$ cat src/rtl/serial_chunk_adder.sv
// rtl/serial_chunk_adder.sv - multi-cycle adder/subtractor that processes CHUNK bits per clock
//
// Adds or subtracts two WIDTH-bit operands one CHUNK-bit slice per cycle,
// least-significant slice first, carrying between slices in a register.
//
// Ports:
//   clk   - rising-edge clock
//   rst   - synchronous active-high reset
//   start - request a new operation (accepted in IDLE or DONE, ignored in RUN)
//   a, b  - operands (WIDTH bits), captured on the accepting edge
//   cin   - carry-in (add) / borrow-in (subtract)
//   sub   - 0 = add, 1 = subtract
//   busy  - high while slices are being processed
//   done  - one-cycle completion pulse
//   s     - result, held between completions
//   cout  - carry-out; in subtract mode 1 means no borrow
//   ovf   - signed two's-complement overflow
module serial_chunk_adder #(
  parameter int WIDTH = 16,
  parameter int CHUNK = 4
) (
  input  logic             clk,
  input  logic             rst,
  input  logic             start,
  input  logic [WIDTH-1:0] a,
  input  logic [WIDTH-1:0] b,
  input  logic             cin,
  input  logic             sub,
  output logic             busy,
  output logic             done,
  output logic [WIDTH-1:0] s,
  output logic             cout,
  output logic             ovf
);

  localparam int NCH  = WIDTH / CHUNK;
  localparam int IDXW = (NCH > 1) ? $clog2(NCH) : 1;
  localparam logic [IDXW-1:0] LAST_IDX = IDXW'(NCH - 1);
  localparam logic [WIDTH-1:0] SLICE_MASK = WIDTH'({CHUNK{1'b1}});

  typedef enum logic [1:0] {
    IDLE = 2'd0,
    RUN  = 2'd1,
    DONE = 2'd2
  } state_t;

  state_t state_q;
  state_t state_d;

  // Operands are stored post-inversion so the RUN datapath is always a plain add.
  logic [WIDTH-1:0] a_q;
  logic [WIDTH-1:0] b_q;
  logic [WIDTH-1:0] acc_q;
  logic             carry_q;
  logic [IDXW-1:0]  idx_q;

  logic             accept;
  logic             last_step;
  logic [31:0]      off;
  logic [CHUNK-1:0] a_sl;
  logic [CHUNK-1:0] b_sl;
  logic [CHUNK:0]   slice_sum;
  logic [WIDTH-1:0] acc_d;

  // Start is honoured in IDLE and DONE only, which gives back-to-back
  // operations from the done cycle while leaving a running op untouched.
  assign accept    = start && ((state_q == IDLE) || (state_q == DONE));
  assign last_step = (state_q == RUN) && (idx_q == LAST_IDX);

  // ---------------------------------------------------------------------
  // FSM: state register
  // ---------------------------------------------------------------------
  always_ff @(posedge clk) begin
    if (rst) begin
      state_q <= IDLE;
    end else begin
      state_q <= state_d;
    end
  end

  // ---------------------------------------------------------------------
  // FSM: next-state logic
  // ---------------------------------------------------------------------
  always_comb begin
    state_d = state_q;
    case (state_q)
      IDLE: begin
        if (start) begin
          state_d = RUN;
        end
      end
      RUN: begin
        if (idx_q == LAST_IDX) begin
          state_d = DONE;
        end
      end
      DONE: begin
        state_d = start ? RUN : IDLE;
      end
      default: begin
        state_d = IDLE;
      end
    endcase
  end

  // ---------------------------------------------------------------------
  // FSM: outputs
  // ---------------------------------------------------------------------
  always_comb begin
    busy = 1'b0;
    done = 1'b0;
    case (state_q)
      RUN:     busy = 1'b1;
      DONE:    done = 1'b1;
      default: begin
        busy = 1'b0;
        done = 1'b0;
      end
    endcase
  end

  // ---------------------------------------------------------------------
  // Slice datapath
  // ---------------------------------------------------------------------
  assign off  = 32'(idx_q) * 32'(CHUNK);
  assign a_sl = CHUNK'(a_q >> off);
  assign b_sl = CHUNK'(b_q >> off);

  assign slice_sum = {1'b0, a_sl} + {1'b0, b_sl} + (CHUNK+1)'(carry_q);

  // Merge the current slice into the partial result; on the last slice this
  // is the complete result that gets published to s.
  assign acc_d = (acc_q & ~(SLICE_MASK << off))
               | (WIDTH'(slice_sum[CHUNK-1:0]) << off);

  always_ff @(posedge clk) begin
    if (rst) begin
      a_q     <= '0;
      b_q     <= '0;
      acc_q   <= '0;
      carry_q <= 1'b0;
      idx_q   <= '0;
      s       <= '0;
      cout    <= 1'b0;
      ovf     <= 1'b0;
    end else if (accept) begin
      a_q     <= a;
      b_q     <= sub ? ~b : b;
      // Subtract uses a + ~b + ~cin, so the borrow-in is inverted here.
      carry_q <= cin ^ sub;
      acc_q   <= '0;
      idx_q   <= '0;
    end else if (state_q == RUN) begin
      acc_q   <= acc_d;
      carry_q <= slice_sum[CHUNK];
      idx_q   <= last_step ? '0 : idx_q + IDXW'(1);
      if (last_step) begin
        s    <= acc_d;
        cout <= slice_sum[CHUNK];
        // Overflow: both effective operands share a sign that the result lacks.
        ovf  <= (a_q[WIDTH-1] == b_q[WIDTH-1]) && (acc_d[WIDTH-1] != a_q[WIDTH-1]);
      end
    end
  end

endmodule
$ cat config.mk
export PLATFORM = asap7
export DESIGN_NAME = serial_chunk_adder
export DESIGN_NICKNAME = d
export VERILOG_FILES = /design/src/rtl/serial_chunk_adder.sv
export SDC_FILE = /design/constraint.sdc
export NUM_CORES = 1
export LEC_CHECK = 0
export BUFFER_PORTS_ARGS = -buffer_cell BUFx4_ASAP7_75t_R
export CAP_MARGIN = 10
export CORE_MARGIN = 1
export CORE_UTILIZATION = 45
export CORNER = WC
export CTS_CLUSTER_DIAMETER = 20
export DETAILED_ROUTE_END_ITERATION = 12
export GPL_ROUTABILITY_DRIVEN = 0
export HOLD_SLACK_MARGIN = 2.0
export PLACE_DENSITY = 0.66
export SETUP_SLACK_MARGIN = 15.0
export SLEW_MARGIN = 25
export SYNTH_ARGS = -nofsm -noshare
export SYNTH_HDL_FRONTEND = slang
export SYNTH_SLANG_ARGS = --single-unit
$ cat constraint.sdc
# times in ps, capacitances in fF
create_clock -name clk -period 670 [get_ports clk]
set_input_delay 67 -clock clk [delete_from_list [all_inputs] [get_ports clk]]
set_output_delay 67 -clock clk [all_outputs]
set_load 1 [all_outputs]
==> summary.txt, run 1 <==
Drt
  – Routed wire length per instance: 1.69 um
  – Count of unresolved DRC violations after routing: 0
  – Routed length on M4: 57 um
  – Final antenna-violating net count: 0
  – Routed via count divided by cell count: 6.39
  – Number of iterations in the first detailed-routing pass: 4
  – M3 wire length: 374 um
  – Wire length after detailed routing: 816 um
  – Total via count after detailed routing: 3094
  – Detailed router's first-iteration violation count: 69
  – Routed M2 length: 351 um

Clocking
  – Sink count of the clock tree: 67
  – Number of buffers inserted by hold repair at cts: 0
  – Buffers from clock root to sink, at most: 2
  – Number of buffers created by CTS: 9
  – Root buffer selected by CTS: BUFx4_ASAP7_75t_R
  – Buffers inserted during post-CTS setup optimization: 0
  – Clock latency on the worst-skew pair: 89 ps
  – Number of H-tree levels: 3
  – CTS resizes: 0
  – CTS tree: built
  – Worst-path clk slew: 31 ps

Layout
  – Number of antenna diodes: 0
  – Fraction of final layout cells sized beyond drive strength 1: 46.5%
  – Number of filler cells placed in the layout: 617
  – Total Nets Final: 440
  – Total non-filler cell area in the finished layout: 57.9 sq um
  – P&R area growth vs syn: 8.50%

Critical path
  – CP max FO: 12
  – Data arrival, critical path: 700 ps
  – Critical Path Source Type: flip-flop
  – Crit path required time: 754 ps
  – Type of destination of the critical path: flip-flop
  – Type of the setup path with the least slack: flip-flop to flip-flop

Yosys
  – Syn Nets: 444
  – Area fraction of the dominant cell type after synthesis: 36.6%
  – Synthesized area: 53.4 sq um
  – Post-synth top area cell: DFFHQNx1_ASAP7_75t_R
  – Synth async-reset ratio: 0%
  – Most used standard cell by instance count after synthesis: BUFx2_ASAP7_75t_R
  – Most area-consuming cells after synthesis: DFFHQNx1_ASAP7_75t_R 37%, OA211x2_ASAP7_75t_R 11%, BUFx2_ASAP7_75t_R 9.6%, NAND2x1_ASAP7_75t_R 9.2%, AO211x2_ASAP7_75t_R 5.2%
  – Count of different cell masters after synthesis: 31
  – Mean Syn Cell Area: 0.132 sq um
  – Synth cell count leaders: 70 x BUFx2_ASAP7_75t_R, 67 x DFFHQNx1_ASAP7_75t_R, 56 x NAND2x1_ASAP7_75t_R
  – Top flip-flop cell by instance count after synthesis: DFFHQNx1_ASAP7_75t_R
  – Synthesis-stage register bit count: 67
  – Fraction of the yosys area taken by sequential cells: 36.6%
  – Syn Inst Count: 405
  – Synth warnings: 1

Power
  – Total Power: 0.215 mW
  – Peak supply drop: 1.65 mV
  – Power density cells: 3720 nW/um^2
  – Leakage component of the power: 735 nW

Timing
  – Highest attainable clock frequency: 1620 MHz
  – Setup violation total in the final timing report: 0
  – Slew of the pin with the lowest slew margin: 214 ps
  – Final total negative setup slack: 0 ps
  – Max Slew Vio Count: 0
  – Period Utilization, post-route: 91.9%
  – Final critical delay including setup and external delays: 616 ps
  – Hold violation total from the final report: 0
  – Slew headroom: 33.0%
  – Unrepaired setup endpoints after global routing: false
  – Setup clock skew after layout: 5.95 ps

Job
  – Maximum capacitance violations: 0

Die
  – Die Height: 12.9 um
  – Std-Cell Core Area: 117 sq um
  – Starting density of the core: 45.5%
  – Number of I/O pins: 57
  – # rows: 40
  – Die X-Extent: 12.9 um
  – Die footprint: 166 sq um

Global routing
  – All-Layer GR Usage: 6.38%
  – First-pass GRT wire length: 1.37 mm
  – Largest net degree at the start of global routing: 62
  – Total global routing overflow: 0
  – Via count of the first global-routing pass: 3013

Placed design
  – Placed instance area: 56.0 sq um
  – Number of input and output port buffers inserted: 56
  – Sum of net half-perimeters after detailed placement: 621 um

Min path
  – Path category of the worst min-delay check: primary input to flip-flop

Outcome
  – Status: finished clean
report_power, final:
part           internal, mW  switching [mW]  leakage [nW]
logic                0.0221          0.0181           522
registers            0.0993         0.00416           179
clock network        0.0408          0.0301          33.7
total                 0.162          0.0524           735
cell families (layout without fill, tap and decap cells):
logic type               count (synthesis)  count (layout)  synth area share [%]
AO/OA/AOI/OAI                          119             119                  28.2
XOR/XNOR                                19              19                  5.71
adder cells (fa/ha/maj)                  3               3                  1.01
buffers and inverters                  109             108                  13.8
flip-flops                              67              67                  36.6
AND/OR/NAND/NOR                         88              88                  14.7
metrics by stage:
| step | setup WS [ps] | util, % | std cells | hold slack [ps] |
|---|---|---|---|---|
| 2_1_floorplan | 77.2 | - | 405 | 79.1 |
| 3_3_place_gp | 66.1 | 47.8 | 470 | 81.4 |
| 3_5_place_dp | 52.1 | 47.8 | 470 | 81.2 |
| 4_1_cts | 46.1 | 49.4 | 484 | 19.5 |
| 5_1_grt | 18.0 | 49.4 | 484 | 18.2 |
| 6_report | 54.0 | 49.4 | 484 | 21.4 |
layout make-up:
class	count	area (sq um)	area share [%]
tap	80	2.33	4.03
clock buffer	14	1.87	3.22
sequential	67	19.5	33.7
inverter	31	1.40	2.42
timing repair buffer	63	6.28	10.9
multi-input combinational	229	26.5	45.7
registers in the layout (all words and copies together) (netlist names):
signal and count:
ovf 1, carry_q 1, a_q 16, state_q 2, idx_q 2, b_q 16, cout 1, s 16
acc_q 12
metal layers:
metal / up-vias / share of wire (%) / global-route usage (%)
M7: - / 0 / 0
M4: 33 / 7.0 / 2.79
M3: 110 / 46 / 11.7
M1: 1305 / - / -
M2: 1646 / 43 / 14.4
M6: 0 / 0 / 0
M5: 0 / 3.9 / 2.56
final timing paths:
check | start | to | slack, ps | depth (start not counted)
worst max register to register | idx_q[1] | s[13] | 54 | 8
worst min-delay path | rst | state_q[0] | 21 | 2
worst min register to register | acc_q[8] | s[8] | 78 | 1
worst max-delay path | idx_q[1] | s[13] | 54 | 8
critical path, cell delays in order, from the launching register on:
cell and delay (ps):
DFFHQNx1_ASAP7_75t_R 130, INVx2_ASAP7_75t_R 71, OAI21x1_ASAP7_75t_R 24, AO21x1_ASAP7_75t_R 42, FAx1_ASAP7_75t_R 85, FAx1_ASAP7_75t_R 160, NAND2x1_ASAP7_75t_R 43, OA21x2_ASAP7_75t_R 40
NOR2x1_ASAP7_75t_R 15
cells in the final DEF, fill, tap and decap left out, types with 3 or more instances in the layout:
master and count:
AO221x1_ASAP7_75t_R 3, AOI22x1_ASAP7_75t_R 4, AND3x1_ASAP7_75t_R 3, NAND2x1_ASAP7_75t_R 56, AOI21x1_ASAP7_75t_R 20, AO211x2_ASAP7_75t_R 12
DFFHQNx1_ASAP7_75t_R 67, BUFx2_ASAP7_75t_R 6, INVx1_ASAP7_75t_R 29, AO21x1_ASAP7_75t_R 17, OR3x1_ASAP7_75t_R 4, OA21x2_ASAP7_75t_R 6
OA211x2_ASAP7_75t_R 51, XOR2x2_ASAP7_75t_R 17, BUFx4_ASAP7_75t_R 65, AND2x2_ASAP7_75t_R 16
(Power assumes the default switching activity.)
==> run 2, diff against run 1 <==
CAP_MARGIN = not set   (was 10)
PLACE_DENSITY = 0.69   (was 0.66)
==> run 2 against run 1 <==
Compared with the run above:
- wire length is the same
- sequential power is essentially flat
- final cell count grew 0.62%
- register-to-register slack gained 11 ps
- cell area grew 1.1%
- worst setup slack gained 11 ps
- hold slack lost 3.9 ps
- total power grew 5.0%
- core utilization grew 0.55 points
- clock power grew 14%
- maximum frequency grew 1.8%
- critical path type unchanged
- largest cell class unchanged
==> summary.txt, run 2 (synthesized netlist as in run 1, its figures left out) <==
Timing
  – Slew of the pin with the lowest slew margin: 224 ps (+9.68 ps)
  – Final total negative setup slack: 0 ps (unchanged)
  – Setup violation total in the final timing report: 0 (unchanged)
  – Highest attainable clock frequency: 1650 MHz (+1.8%)
  – Slack of the critical path: 65.1 ps (+11.1 ps)
  – Final critical delay including setup and external delays: 605 ps (-11.1 ps)
  – Unrepaired setup endpoints after global routing: false
  – Hold violation total from the final report: 0 (unchanged)
  – Setup clock skew after layout: 6.19 ps (+0.239 ps)
  – Final Hold Slack: 17.5 ps (-3.85 ps)
  – Period Utilization, post-route: 90.3% (-1.7 points)
  – Slew headroom: 30.0% (-3.0 points)
  – Max Slew Vio Count: 0 (unchanged)

Power
  – Total Power: 0.226 mW (+5.0%)
  – Leakage component of the power: 743 nW (+1.2%)
  – Power density cells: 3860 nW/um^2 (+3.9%)
  – Peak supply drop: 1.97 mV (+20%)

Global routing
  – Layer with the highest usage after global routing: M2
  – Largest net degree at the start of global routing: 62 (unchanged)
  – All-Layer GR Usage: 6.42% (+0.038 points)
  – First-pass GRT wire length: 1.38 mm (+0.51%)
  – Routing usage on M3: 11.7% (-0.055 points)
  – GR M4 Demand/Resource: 3.05% (+0.26 points)
  – Total global routing overflow: 0 (unchanged)
  – Via count of the first global-routing pass: 3039 (+0.86%)
  – M2 global-route usage: 14.5% (+0.085 points)

Placed design
  – Number of input and output port buffers inserted: 56 (unchanged)
  – Sum of net half-perimeters after detailed placement: 611 um (-1.6%)
  – Setup slack at placement: 38.6 ps (-13.5 ps)

Layout
  – Post-route core utilization: 50.0% (+0.55 points)
  – Number of antenna diodes: 0 (unchanged)
  – P&R area growth vs syn: 9.70%
  – Total Nets Final: 441 (+0.23%)
  – Fraction of final layout cells sized beyond drive strength 1: 46.9% (+0.39 points)
  – Number of filler cells placed in the layout: 590 (-4.4%)
  – Most common cell after layout, fill and taps aside: DFFHQNx1_ASAP7_75t_R
  – Registers with the highest flip-flop counts: a_q x16, b_q x16, s x16
  – Commonest non-fill, non-tap cells in the layout: 67 x DFFHQNx1_ASAP7_75t_R, 65 x BUFx4_ASAP7_75t_R, 56 x NAND2x1_ASAP7_75t_R

Die
  – Die Height: 12.9 um (unchanged)
  – Number of I/O pins: 57 (unchanged)
  – Die footprint: 166 sq um (unchanged)
  – Std-Cell Core Area: 117 sq um (unchanged)
  – Starting density of the core: 45.5% (unchanged)
  – # rows: 40 (unchanged)
  – Die X-Extent: 12.9 um (unchanged)

Clocking
  – Worst-path clk slew: 37 ps (+6 ps)
  – Clock latency on the worst-skew pair: 92 ps (+3 ps)
  – CTS resizes: 0 (unchanged)
  – Number of H-tree levels: 3 (unchanged)
  – Sink count of the clock tree: 67 (unchanged)
  – Buffers from clock root to sink, at most: 2 (unchanged)
  – CTS tree: built
  – Root buffer selected by CTS: BUFx4_ASAP7_75t_R
  – Number of buffers created by CTS: 9 (unchanged)

Critical path
  – CP max FO: 14 (+2)
  – Crit path required time: 756 ps (+2 ps)
  – Critical Path Source Type: flip-flop
  – Type of destination of the critical path: flip-flop
  – Data arrival, critical path: 691 ps (-9 ps)
  – Type of the setup path with the least slack: flip-flop to flip-flop

Min path
  – Path category of the worst min-delay check: primary input to flip-flop

Drt
  – Routed via count divided by cell count: 6.40 (+0.15%)
  – Total via count after detailed routing: 3118 (+0.78%)
  – Wire length after detailed routing: 816 um (unchanged)
  – Count of unresolved DRC violations after routing: 0 (unchanged)
  – Detailed router's first-iteration violation count: 92 (+33%)
  – Final antenna-violating net count: 0 (unchanged)
  – Number of iterations in the first detailed-routing pass: 4 (unchanged)
  – Routed wire length per instance: 1.68 um (-0.62%)

Outcome
  – Status: finished clean

Job
  – Maximum capacitance violations: 0 (unchanged)
-- run 2: cell types whose count changed in the layout (fill, tap and decap cells not counted) --
cell	previous run	this run
BUFx3_ASAP7_75t_R	1	3
BUFx10_ASAP7_75t_R	1	2
INVx6_ASAP7_75t_R	0	1
BUFx2_ASAP7_75t_R	6	4
BUFx4f_ASAP7_75t_R	2	0
INVx3_ASAP7_75t_R	1	2
CKINVDCx6p67_ASAP7_75t_R	0	1
INVx5_ASAP7_75t_R	0	1
-- run 2: path summary, 6_finish.rpt --
kind / startpoint / depth (start not counted) / slack [ps] / endpoint
max: idx_q[1] / 9 / 65 / ovf
min: rst / 2 / 18 / s[14]
min reg2reg: acc_q[5] / 1 / 79 / s[5]
max reg2reg: idx_q[1] / 9 / 65 / ovf
-- run 2: critical path: stages (launching register included) --
cell,delay (ps)
DFFHQNx1_ASAP7_75t_R,141
INVx2_ASAP7_75t_R,72
OAI21x1_ASAP7_75t_R,23
AO21x1_ASAP7_75t_R,41
FAx1_ASAP7_75t_R,89
AOI21x1_ASAP7_75t_R,35
OR4x1_ASAP7_75t_R,67
AOI22x1_ASAP7_75t_R,53
NAND2x1_ASAP7_75t_R,22
OA211x2_ASAP7_75t_R,54
-- run 2: where the power goes --
group / internal (mW) / switching, mW
logic: 0.0231 / 0.0184
clock network: 0.0437 / 0.0369
registers: 0.0991 / 0.00419
-- run 2: repair_timing --
action / in CTS / in global routing
endpoints found under the setup margin: 0 / 1
hold endpoints to repair: 0 / 0
setup buffers: 0 / 2
hold buffers: 0 / 0
-- run 2: per-stage QoR --
step	instance area (sq um)	instances
after CTS	58.4	485
after floorplan	53.4	405
after global placement	56.0	469
after detailed placement	56.0	469
final	58.6	487
after global routing	58.6	487
-- run 2: routing by layer --
layer | vias up | wire length [um] | part of all wire [%]
M5 | 0 | 31 | 3.8
M4 | 36 | 65 | 8.0
M6 | 0 | 0 | 0
M1 | 1309 | - | -
M3 | 124 | 374 | 46
M2 | 1649 | 344 | 42
M7 | - | 0 | 0
-- run 2: layout make-up --
class / count / area (sq um) / share of cell area [%]
clock buffers: 12 / 1.76 / 3.01
well taps: 80 / 2.33 / 3.98
inverters: 31 / 1.40 / 2.39
flip-flops and latches: 67 / 19.5 / 33.4
multi-input cells: 229 / 26.5 / 45.2
clock inverters: 4 / 0.642 / 1.10
repair buffers: 64 / 6.39 / 10.9
==> run 3, diff against run 2 <==
BUFFER_PORTS_ARGS = -buffer_cell BUFx2_ASAP7_75t_R   (was -buffer_cell BUFx4_ASAP7_75t_R)
==> run 3 against run 2 <==
Compared with the run above:
- wire length increased by 3.6%
- flip-flop and latch count unchanged
- sequential power about the same
- core utilization decreased by 1.7 points
- critical path depth unchanged
- non-clock buffer count increased by 1
- critical path type unchanged
- largest cell class unchanged
==> summary.txt, run 3 (synthesized netlist as in run 1, its figures left out) <==
Die
  – Die Height: 12.9 um (unchanged)
  – Starting density of the core: 45.5% (unchanged)
  – Std-Cell Core Area: 117 sq um (unchanged)
  – Die X-Extent: 12.9 um (unchanged)
  – Die footprint: 166 sq um (unchanged)
  – # rows: 40 (unchanged)
  – Number of I/O pins: 57 (unchanged)

Clocking
  – Number of buffers inserted by hold repair at cts: 0 (unchanged)
  – Buffers from clock root to sink, at most: 2 (unchanged)
  – Worst-path clk slew: 39 ps (+2 ps)
  – CTS tree: built
  – Number of buffers created by CTS: 9 (unchanged)
  – Number of H-tree levels: 3 (unchanged)
  – Root buffer selected by CTS: BUFx4_ASAP7_75t_R
  – Clock latency on the worst-skew pair: 92 ps (about the same)
  – Sink count of the clock tree: 67 (unchanged)

Timing
  – Period Utilization, post-route: 90.5% (+0.23 points)
  – Final critical delay including setup and external delays: 606 ps (+1.53 ps)
  – Slew headroom: 31.7% (+1.7 points)
  – Max Slew Vio Count: 0 (unchanged)
  – Slew of the pin with the lowest slew margin: 218 ps (-5.60 ps)
  – Slack of the critical path: 63.6 ps (-1.53 ps)
  – Setup clock skew after layout: 7.54 ps (+1.35 ps)
  – Setup violation total in the final timing report: 0 (unchanged)
  – Highest attainable clock frequency: 1650 MHz (-0.25%)
  – Unrepaired setup endpoints after global routing: false
  – Final total negative setup slack: 0 ps (unchanged)
  – Hold violation total from the final report: 0 (unchanged)
  – Final Hold Slack: 20.4 ps (+2.90 ps)

Critical path
  – Type of destination of the critical path: flip-flop
  – Critical Path Source Type: flip-flop
  – CP cell instances: INVx2 > OAI21x1 > AO21x1 > FAx1 > AOI21x1 > OR4x1 > AOI22x1 > NAND2x1 > OA211x2
  – Crit Reg-Reg Startpoint: idx_q[1]
  – Crit path required time: 755 ps (about the same)
  – R2R setup slack: 64 ps (-2 ps)
  – Type of the setup path with the least slack: flip-flop to flip-flop
  – Capturing point of the worst reg2reg path: ovf
  – Data arrival, critical path: 691 ps (about the same)
  – Worst path slowest cell: DFFHQNx1_ASAP7_75t_R
  – CP max FO: 14 (unchanged)
  – Longest individual stage delay on the worst path: 141 ps (about the same)
  – FF-to-FF path depth: 9 (unchanged)

Global routing
  – First-pass GRT wire length: 1.39 mm (+0.72%)
  – Via count of the first global-routing pass: 3014 (-0.82%)
  – All-Layer GR Usage: 6.40% (-0.022 points)
  – Total global routing overflow: 0 (unchanged)
  – Largest net degree at the start of global routing: 53 (-15%)

Min path
  – Hold path start: a[13]
  – Hold Crit Depth: 2 (unchanged)
  – Hold Path Sink: a_q[13]
  – Path category of the worst min-delay check: primary input to flip-flop

Power
  – Power density cells: 3700 nW/um^2 (-4.3%)
  – Leakage component of the power: 670 nW (-9.8%)
  – Peak supply drop: 1.82 mV (-7.6%)

Outcome
  – Status: finished clean

Layout
  – Area used by multi-input combinational logic: 26.5 sq um (unchanged)
  – Total Nets Final: 442 (+0.23%)
  – Total non-filler cell area in the finished layout: 56.6 sq um (-3.4%)
  – Number of filler cells placed in the layout: 623 (+5.6%)
  – Most common cell after layout, fill and taps aside: DFFHQNx1_ASAP7_75t_R
  – Fraction of final layout cells sized beyond drive strength 1: 47.1% (+0.13 points)
  – Post-route core utilization: 48.2% (-1.7 points)
  – Number of antenna diodes: 0 (unchanged)
  – Registers with the highest flip-flop counts: a_q x16, b_q x16, s x16
  – Sequential Area: 19.5 sq um (unchanged)
  – Commonest non-fill, non-tap cells in the layout: 67 x DFFHQNx1_ASAP7_75t_R, 60 x BUFx2_ASAP7_75t_R, 56 x NAND2x1_ASAP7_75t_R
  – P&R area growth vs syn: 5.96%

Drt
  – Final antenna-violating net count: 0 (unchanged)
  – Number of iterations in the first detailed-routing pass: 4 (unchanged)
  – Count of unresolved DRC violations after routing: 0 (unchanged)
  – Total via count after detailed routing: 3193 (+2.4%)
  – Routed via count divided by cell count: 6.54 (+2.2%)
  – Wire length after detailed routing: 845 um (+3.6%)
  – Detailed router's first-iteration violation count: 105 (+14%)
  – Routed wire length per instance: 1.73 um (+3.3%)

Placed design
  – Number of input and output port buffers inserted: 56 (unchanged)
  – Setup slack at placement: 47.2 ps (+8.60 ps)
  – Placed instance area: 54.4 sq um (-2.9%)
  – Sum of net half-perimeters after detailed placement: 615 um (+0.72%)

Job
  – Maximum capacitance violations: 0 (unchanged)
==> run 3: how the worst max path moves through the flow <==
stage / start / slack, ps / endpoint
2_1_floorplan: idx_q[0] / 77 / acc_q[1]
3_3_place_gp: idx_q[1] / 62 / s[13]
3_5_place_dp: idx_q[1] / 47 / s[13]
4_1_cts: idx_q[1] / 37 / s[13]
5_1_grt: idx_q[1] / 37 / ovf
6_report: idx_q[1] / 64 / ovf
==> run 3: power breakdown <==
group          switching (mW)  internal, mW
Combinational          0.0185        0.0211
Clock                  0.0376        0.0280
Sequential            0.00410        0.0991
Total                  0.0602         0.148
==> run 3: critical path, delay by kind of cell, from the launching register on <==
family,cells,cell delay [ps]
AOI/OAI and AO/OA,5,207
DFF,1,141
and+or+nand+nor,2,88
adders and majority gates,1,87
buffers and inverters,1,74
==> run 3: final cells by class <==
cell class,count,area share [%]
Inverter,31,2.47
Sequential cell,67,34.5
Clock buffer,10,1.99
Multi-Input combinational cell,229,46.8
Clock inverter,6,1.37
Tap cell,80,4.12
Timing Repair Buffer,65,8.66
==> run 3: repair_timing <==
action | in CTS | in global routing
hold endpoints to repair | 0 | 0
setup buffers | 0 | 1
endpoints found under the setup margin | 0 | 1
resized for setup | 0 | 0
==> run 3: layer usage <==
layer	vias up	global-route usage [%]	routed length, um
M3	138	11.6	385
M6	0	0	0
M2	1710	14.8	359
M5	0	2.06	32
M7	-	0	0
M4	34	3.03	68
M1	1311	-	-
==> run 3: through the flow <==
| stage | std cells | power [mW] |
|---|---|---|
| after floorplan | 405 | 0.145 |
| after global placement | 469 | 0.146 |
| after detailed placement | 469 | 0.146 |
| after CTS | 485 | 0.209 |
| after global routing | 488 | 0.215 |
| final | 488 | 0.209 |
